File: config.mk
export PLATFORM = asap7
export DESIGN_NAME = trigger_receiver
export DESIGN_NICKNAME = d
export VERILOG_FILES = /design/src/rtl/sync_block_pkg.sv /design/src/rtl/sync_edge_detect.sv /design/src/rtl/trigger_receiver.sv
export SDC_FILE = /design/constraint.sdc
export NUM_CORES = 1
export LEC_CHECK = 0
export BUFFER_PORTS_ARGS = -buffer_cell BUFx4_ASAP7_75t_R
export CAP_MARGIN = 20
export CORE_UTILIZATION = 64
export CORNER = BC
export CTS_CLUSTER_SIZE = 10
export DETAILED_ROUTE_END_ITERATION = 10
export PLACE_DENSITY = 0.87
export SKIP_CTS_REPAIR_TIMING = 1
export SLEW_MARGIN = 20
export SYNTH_ARGS = -nofsm -noshare
export SYNTH_HDL_FRONTEND = slang
export SYNTH_SLANG_ARGS = --single-unit
File: constraint.sdc
# times in ps, capacitances in fF
create_clock -name clock -period 490 [get_ports clock]
set_input_delay 24.5 -clock clock [delete_from_list [all_inputs] [get_ports clock]]
set_output_delay 24.5 -clock clock [all_outputs]
set_load 2 [all_outputs]
File: src/rtl/sync_block_pkg.sv
// sync_block_pkg: types and default timing constants shared by the trigger generator and receiver
//   rx_state_t       receiver state encoding
//   DEF_*            default delay window and qualification constants
package sync_block_pkg;

    typedef enum logic [1:0] {
        S_IDLE,
        S_ARMED,
        S_QUALIFY,
        S_HOLDOFF
    } rx_state_t;

    localparam int unsigned DEF_EXPECTED_DELAY = 450_000;
    localparam int unsigned DEF_TOLERANCE      = 16;
    localparam int unsigned DEF_MIN_WIDTH      = 2;
    localparam int unsigned DEF_HOLDOFF        = 1000;
    localparam int unsigned DEF_CNT_W          = 32;

endpackage

File: src/rtl/sync_edge_detect.sv
// sync_edge_detect: 2-FF synchronizer with registered level and rising-edge pulse
//   clock     system clock
//   reset     synchronous active-high reset
//   async_in  asynchronous input
//   level     synchronized level, aligned with rise
//   rise      one-cycle pulse, 3 cycles after async_in rises
module sync_edge_detect (
    input  logic clock,
    input  logic reset,
    input  logic async_in,
    output logic level,
    output logic rise
);

    logic meta, sync;

    always_ff @(posedge clock) begin
        if (reset) begin
            meta  <= 1'b0;
            sync  <= 1'b0;
            level <= 1'b0;
            rise  <= 1'b0;
        end else begin
            meta  <= async_in;
            sync  <= meta;
            level <= sync;
            rise  <= sync & ~level;
        end
    end

endmodule

File: src/rtl/trigger_receiver.sv
// trigger_receiver: measures and qualifies the fg-to-trigger delay on the detector side
//   clock, reset        system clock, synchronous active-high reset
//   fg_signal           asynchronous frame-grabber strobe
//   detector_trigger    asynchronous trigger from the sync block
//   trigger_valid       pulse on a qualified trigger
//   measured_delay      delay of the last qualified trigger
//   early_error         pulse with trigger_valid when the delay is below the window
//   late_error          pulse when no trigger edge arrives by the window end
//   glitch_error        pulse when the trigger is shorter than MIN_WIDTH
//   stray_error         pulse on a trigger edge while not armed
//   trigger_count       qualified trigger count, wrapping
//   busy                high whenever not idle
module trigger_receiver
    import sync_block_pkg::*;
#(
    parameter int unsigned EXPECTED_DELAY = DEF_EXPECTED_DELAY,
    parameter int unsigned TOLERANCE      = DEF_TOLERANCE,
    parameter int unsigned MIN_WIDTH      = DEF_MIN_WIDTH,
    parameter int unsigned HOLDOFF        = DEF_HOLDOFF,
    parameter int unsigned CNT_W          = DEF_CNT_W
) (
    input  logic             clock,
    input  logic             reset,
    input  logic             fg_signal,
    input  logic             detector_trigger,
    output logic             trigger_valid,
    output logic [CNT_W-1:0] measured_delay,
    output logic             early_error,
    output logic             late_error,
    output logic             glitch_error,
    output logic             stray_error,
    output logic [15:0]      trigger_count,
    output logic             busy
);

    localparam int HW = $clog2(MIN_WIDTH + 1);
    localparam logic [CNT_W-1:0] ONE         = CNT_W'(1);
    localparam logic [CNT_W-1:0] LATE_AT     = CNT_W'(EXPECTED_DELAY + TOLERANCE + 1);
    localparam logic [CNT_W-1:0] EARLY_BELOW = CNT_W'(EXPECTED_DELAY - TOLERANCE);
    localparam logic [CNT_W-1:0] HOLD_LEN    = CNT_W'(HOLDOFF);
    localparam logic [HW-1:0]    RUN_DONE    = HW'(MIN_WIDTH);

    if (MIN_WIDTH == 0 || HOLDOFF == 0 || TOLERANCE > EXPECTED_DELAY ||
        ((64'(EXPECTED_DELAY) + 64'(TOLERANCE) + 64'd1) >> CNT_W) != 64'd0) begin : g_bad_params
        $error("trigger_receiver: invalid parameter set");
    end

    rx_state_t        state, state_n;
    logic [CNT_W-1:0] cnt, cnt_n, cand, cand_n;
    logic [HW-1:0]    run, run_n;
    logic             fg_rise, trig_rise, trig_level, unused_fg_level;
    logic             qualify, early_p, late_p, glitch_p, stray_p;

    sync_edge_detect u_fg_sync (
        .clock    (clock),
        .reset    (reset),
        .async_in (fg_signal),
        .level    (unused_fg_level),
        .rise     (fg_rise)
    );

    sync_edge_detect u_trig_sync (
        .clock    (clock),
        .reset    (reset),
        .async_in (detector_trigger),
        .level    (trig_level),
        .rise     (trig_rise)
    );

    // cnt is the delay since the fg edge while measuring, and the elapsed dead time in HOLDOFF
    always_comb begin
        state_n  = state;
        cnt_n    = cnt + ONE;
        cand_n   = cand;
        run_n    = run;
        qualify  = 1'b0;
        late_p   = 1'b0;
        glitch_p = 1'b0;
        stray_p  = 1'b0;
        case (state)
            S_IDLE: begin
                cnt_n   = fg_rise ? ONE : cnt;
                state_n = fg_rise ? S_ARMED : S_IDLE;
                stray_p = trig_rise;
            end
            S_ARMED: begin
                if (trig_rise) begin
                    cand_n  = cnt;
                    run_n   = HW'(1);
                    qualify = (MIN_WIDTH == 1);
                    state_n = S_QUALIFY;
                end else if (cnt >= LATE_AT) begin
                    late_p  = 1'b1;
                    state_n = S_IDLE;
                end else if (fg_rise) begin
                    cnt_n = ONE;
                end
            end
            S_QUALIFY: begin
                if (trig_level) begin
                    run_n   = run + HW'(1);
                    qualify = (run_n == RUN_DONE);
                end else begin
                    glitch_p = 1'b1;
                    state_n  = S_ARMED;
                end
            end
            S_HOLDOFF: state_n = (cnt == HOLD_LEN) ? S_IDLE : S_HOLDOFF;
            default:   state_n = S_IDLE;
        endcase
        if (qualify) begin
            state_n = S_HOLDOFF;
            cnt_n   = ONE;
        end
        early_p = qualify && (cand_n < EARLY_BELOW);
    end

    always_ff @(posedge clock) begin
        if (reset) begin
            state          <= S_IDLE;
            cnt            <= '0;
            cand           <= '0;
            run            <= '0;
            measured_delay <= '0;
            trigger_count  <= '0;
        end else begin
            state <= state_n;
            cnt   <= cnt_n;
            cand  <= cand_n;
            run   <= run_n;
            if (qualify) begin
                measured_delay <= cand_n;
                trigger_count  <= trigger_count + 16'd1;
            end
        end
    end

    // pulses are suppressed while reset is asserted so an abandoned measurement reports nothing
    assign trigger_valid = qualify  & ~reset;
    assign early_error   = early_p  & ~reset;
    assign late_error    = late_p   & ~reset;
    assign glitch_error  = glitch_p & ~reset;
    assign stray_error   = stray_p  & ~reset;
    assign busy          = (state != S_IDLE);

endmodule

Yosys cells after proc, flatten, opt, wreduce, memory -nomap -nowiden
Cells that the tools add are included.

Register bits: 124. Input port bits: 4. Output and inout bits: 54. Logic and storage cells: 74.

Add/sub/neg operators: 3. $lt $le $gt $ge: 2. Equality and inequality tests: 11. Mux-type cells: 26. Bitwise logic cells: 10. Reduce and logical (&&, ||, !) cells: 7.

Operators with widths (number): two-way mux 32 bit (6); case mux 32 bit (2 select lines) (1); adder 32 x 1 -> 32 bit, second input constant (1); == test 32 x 10 -> 1 bit, second input constant (1); greater-or-equal comparator 32 x 19 -> 1 bit, second input constant (1); less-than comparator 32 x 19 -> 1 bit, second input constant (1); adder 16 x 1 -> 16 bit, second input constant (1); two-way mux 2 bit (7); two-way mux 1 bit (10); case mux 2 bit (4 select lines) (1); bitwise AND 1 bit (7); == test 2 bit, second input constant (3); != test 2 x 1 -> 1 bit, second input constant (3); != test 4 x 3 -> 1 bit, second input constant (1); case mux 2 bit (2 select lines) (1); nonzero test 2 bit (2); != test 3 x 2 -> 1 bit, second input constant (1); != test 3 bit, second input constant (1); NOT 1 bit (3); AND reduction 3 bit (1); adder 2 x 1 -> 2 bit, second input constant (1); == test 2 x 1 -> 1 bit, second input constant (1); logical NOT 2 bit (1); AND reduction 2 bit (1); 2 further kinds (2).

Logic depth before layout (Yosys ltp)
Depth after elaboration: 6. Depth in mapped cells: 9. Mapped depth without buffers: 6.

By module
From an unflattened synthesis, not the netlist that was laid out.

Cells, all modules: 657. Area, all modules: 87.757 um2.

Modules (own cells, without submodules): trigger_receiver (instances 1, cells each 635, area an instance 84.229 um2, sequential area each 33.826 um2); sync_edge_detect (instances 2, cells each 11, area an instance 1.764 um2, sequential area each 1.166 um2).

Least setup slack after synthesis
No wires, ideal clock.

Path kind: reg2reg. Start: register cnt[0]. End: register cnt[23]. Library setup time: 15.2 ps. Arrival time: 219.1 ps. Required time: 474.8 ps. Path slack: 255.7 ps. Cell stages (with the launch flop): 9. Path buffers: 2. Period minus slack after synthesis: 234.3 ps. Path through: DFFHQNx1 -> OR3x1 -> OR4x1 -> BUFx3 -> OR3x2 -> BUFx6f -> OR3x1 -> NAND2x1 -> AND3x2.

Cells in the longest elaborated chain, start to end: 5. Elaborated cells on any way between the ends: 6. Those cells by class: add/sub (1); order compare (1); mux (4).

Ends and longest elaborated chain: from (decl) (RTL line trigger_receiver.sv:49) `logic [CNT_W-1:0] cnt, cnt_n, cand, cand_n;`; from (signal assigned) (RTL line trigger_receiver.sv:128) `cnt <= cnt_n;`; adder 32 x 1 -> 32 bit (RTL line trigger_receiver.sv:73) `cnt_n = cnt + ONE;`; two-way mux 32 bit (RTL line trigger_receiver.sv:95) `end else if (fg_rise) begin`; two-way mux 32 bit (RTL line trigger_receiver.sv:92) `end else if (cnt >= LATE_AT) begin`; two-way mux 32 bit (RTL line trigger_receiver.sv:87) `if (trig_rise) begin`; case mux 32 bit (2 select lines) (*) (RTL line trigger_receiver.sv:80) `case (state)`.

Mark *: on every way between the ends. The rest lies on a longest branch, timed or not. A chain may end at the register's enable or synchronous reset.

Final worst setup path
Start: register state[0]. End: output early_error.

Cells in the longest elaborated chain, start to end: 5. Elaborated cells on any way between the ends: 7. Those cells by class: order compare (1); eq/ne (2); mux (2); bitwise (1); reduce/logical (1).

Ends and longest elaborated chain: from (decl) (RTL line trigger_receiver.sv:48) `rx_state_t state, state_n;`; from (signal assigned) (RTL line trigger_receiver.sv:127) `state <= state_n;`; == test 2 x 1 -> 1 bit (RTL line trigger_receiver.sv:80); two-way mux 32 bit (RTL line trigger_receiver.sv:80); less-than comparator 32 x 19 -> 1 bit (RTL line trigger_receiver.sv:115) `early_p = qualify && (cand_n < EARLY_BELOW);`; logical AND 1 bit (*) (RTL line trigger_receiver.sv:115); bitwise AND 1 bit (*) (RTL line trigger_receiver.sv:140) `assign early_error = early_p & ~reset;`; to (decl) (RTL line trigger_receiver.sv:28) `output logic early_error,`.

Marked as above.

==> run_results.csv <==
group,metric,value,unit
floorplan,die_h,13.4,µm
sta,setup_slack,102,ps
synth,synthFlopType,"DFFHQNx1",
sta,holdWs,5.58,ps
routing,firstDrtPassIters,4,
critical_path,crit_type,"register to output pin",
synth,synth-warning-count,1,
critical_path,crit_chain,"BUFx3 > OR3x1 > AND5x1 > OA22x2 > OA211x2 > OA211x2 > BUFx4",
placed_design,port_buffers,57,
routing,avgViaCountPerCell,7.42,
critical_path,critPathLaunch,"state[0]",
min_path,hp-class,"input port to register",
floorplan,io_pins,58,
cts,tritoncts,"done",
sta,fin_skew,3.40,ps
sta,worstMarginPinSlew,192,ps
critical_path,slowest_stage,"OR3x1",
floorplan,num_rows,41,
cells_and_area,drive_gt1_share,28.7,%
routing,dr_total_vias,5649,
critical_path,critPathMostFrequentCell,"OA211x2",
cts,cts_made_buffers,17,
routing,route.detailed.drc,0,
synth,syn_nets,629,
sta,max_freq,2580,MHz
critical_path,path_buf_inv,2,
grt,first_global_vias,5065,
routing,drt_iter0_drc,207,
routing,routedWlPerCell,1.90,µm
critical_path,worstPathRequired,466,ps
synth,synthesis.area,83.2,µm²
synth,synth_cell_types,34,
synth,yosysSeqAreaShare,43.5,%
pwr,power_leakage,60.1,nW
cts,cts_max_path_buffers,2,
critical_path,end_kind,"output pin",
synth,ys_async_sr_fraction,0,%
grt,grt_pass1_wl,2340,µm
synth,syn_area_per_cell,0.133,µm²
cells_and_area,diodes,0,
cts,clk_pin_slew,10,ps
cells_and_area,syn2layout_area_growth,12.9,%
critical_path,critPathTopFamily,"simple AND/OR/NAND/NOR gates",
routing,ant_nets,0,
cts,cts_root_buffer,"BUFx4",
cts,clk_latency,61,ps
min_path,min-delay-start,"detector_trigger",
sta,post-route-min-period,388,ps
cells_and_area,nNetsFinal,670,
sta,hold_viol,0,
routing,drt-total-wl,1440,µm
floorplan,dieWidth,13.4,µm
status,status,"completed",
placed_design,hpwlAfterDp,1000,µm
placed_design,globalplace.congestion,0.585,
sta,finalSetupViolCount,0,
critical_path,crit_path_start_kind,"register",
floorplan,core-area,126,µm²
cts,clock_sinks,124,
sta,setup_tns,0,ps
synth,ys_seq_elements,124,
critical_path,crit_arrival,364,ps
placed_design,pre_cts_ws,169,ps
cts,htree_num_levels,4,
sta,post-route-period-util,79.2,%
critical_path,path_max_fanout,38,
critical_path,rr_startpoint,"state[0]",
floorplan,initial_utilization,66.3,%
synth,syn_inst,625,
grt,grt_max_degree,54,
run,maxCapViolCount,0,
sta,rsz0062_at_grt,"false",
sta,max_slew_margin,40.0,%
pwr,max-vdd-ir-drop,3.83,mV
sta,slew_violations,0,
critical_path,critPathMaxStageDelay,86,ps
grt,gr-usage-all-layers,9.92,%
floorplan,die_area,180,µm²
pwr,powerDensity,8910,mW/mm²
grt,overflow,0,
## layout make-up
class	count	area [µm²]
sequential	124	36.2
multi-input combinational	372	39.8
inverter	84	3.69
timing repair buffer	67	6.62
clock inverter	3	0.219
clock buffer	29	5.10
fill	598	31.6
tap	82	2.39
## placed cells by master, fill, tap and decap left out, types with 2 or more instances in the layout
cell and instances:
BUFx12 2, OR5x1 5, AND2x2 25, AND5x1 8, BUFx2 10, OR4x1 16
AOI211x1 33, AND4x1 45, INVx1 83, NOR2x1 16, OR2x2 11, AND3x1 34
OR3x1 29, OA21x2 3, INVx3 3, NAND2x1 61, AO32x1 2, XOR2x2 3
AOI21x1 4, BUFx3 5, BUFx4f 4, AO221x1 2, DFFHQNx1 124, AND3x2 4
BUFx10 16, OA211x2 37, BUFx4 58, XNOR2x2 9, AO21x1 7, OAI21x1 12
## final timing paths
kind	to	slack, ps	depth (start not counted)
worst min-delay path	u_trig_sync.meta	6	4
worst max-delay path	early_error	102	7
worst min register to register	u_fg_sync.sync	31	1
worst max register to register	cnt[25]	202	7
## power by group
part | internal [mW] | leakage, nW | switching [mW] | total, mW
clock | 0.282 | 4.83 | 0.150 | 0.433
sequential | 0.385 | 20.4 | 0.00157 | 0.386
combinational | 0.00579 | 34.8 | 0.0123 | 0.0182
## per-stage QoR
step           utilization, %  cells  cell area [µm²]  power [mW]
2_1_floorplan               -    625             83.2       0.414
3_3_place_gp             70.3    724             88.3       0.415
3_5_place_dp             70.3    724             88.3       0.415
4_1_cts                  74.5    756             93.6       0.840
5_1_grt                  74.8    761             93.9       0.853
6_report                 74.8    761             93.9       0.837
## cells in the mapped netlist (2+ instances only)
library cell | instances | area (µm²)
BUFx2 | 38 | 2.77
OAI21x1 | 12 | 1.40
AND3x1 | 34 | 2.97
AOI21x1 | 4 | 0.467
OA21x2 | 3 | 0.306
AND5x1 | 8 | 0.933
AND2x2 | 25 | 2.19
AOI211x1 | 33 | 5.77
OR5x1 | 5 | 0.583
NAND2x1 | 61 | 5.34
XNOR2x2 | 9 | 1.44
AO21x1 | 7 | 0.612
OA211x2 | 37 | 4.32
AO32x1 | 2 | 0.233
NOR2x1 | 16 | 1.40
INVx1 | 83 | 3.63
DFFHQNx1 | 124 | 36.2
AND4x1 | 45 | 4.59
BUFx3 | 3 | 0.262
XOR2x2 | 3 | 0.481
BUFx6f | 3 | 0.437
AO221x1 | 2 | 0.292
OR4x1 | 16 | 1.63
OR2x2 | 11 | 0.962
OR3x1 | 29 | 2.54
AND3x2 | 4 | 0.408
## registers in the layout (all words and copies together) (netlist names)
register	cells
u_trig_sync.meta	1
u_fg_sync.sync	1
cnt	32
u_trig_sync.sync	1
measured_delay	32
trigger_count	16
cand	32
u_trig_sync.level	1
run	2
u_fg_sync.rise	1
u_fg_sync.level	1
state	2
u_fg_sync.meta	1
u_trig_sync.rise	1
## tightest hold or removal path, delay by kind of cell
| family | cells | cell delay (ps) |
|---|---|---|
| simple gates | 1 | 13 |
| buf+inv | 3 | 40 |
## cell families after synthesis
logic type	Yosys count	share of synthesized area (%)
AND/OR/NAND/NOR	256	28.6
XOR/XNOR	13	2.52
flip-flops	124	43.5
buffers and inverters	129	8.75
AO/OA/AOI/OAI	103	16.7
## routing by layer
| layer | up-vias | wire length, µm | track usage, % |
|---|---|---|---|
| M4 | 54 | 119 | 3.12 |
| M2 | 3064 | 578 | 23.5 |
| M6 | 0 | 0 | 0 |
| M3 | 278 | 707 | 18.8 |
| M1 | 2253 | - | - |
| M5 | 0 | 39 | 3.35 |
| M7 | - | 0 | 0 |
Power figures use the tool's default switching activity.
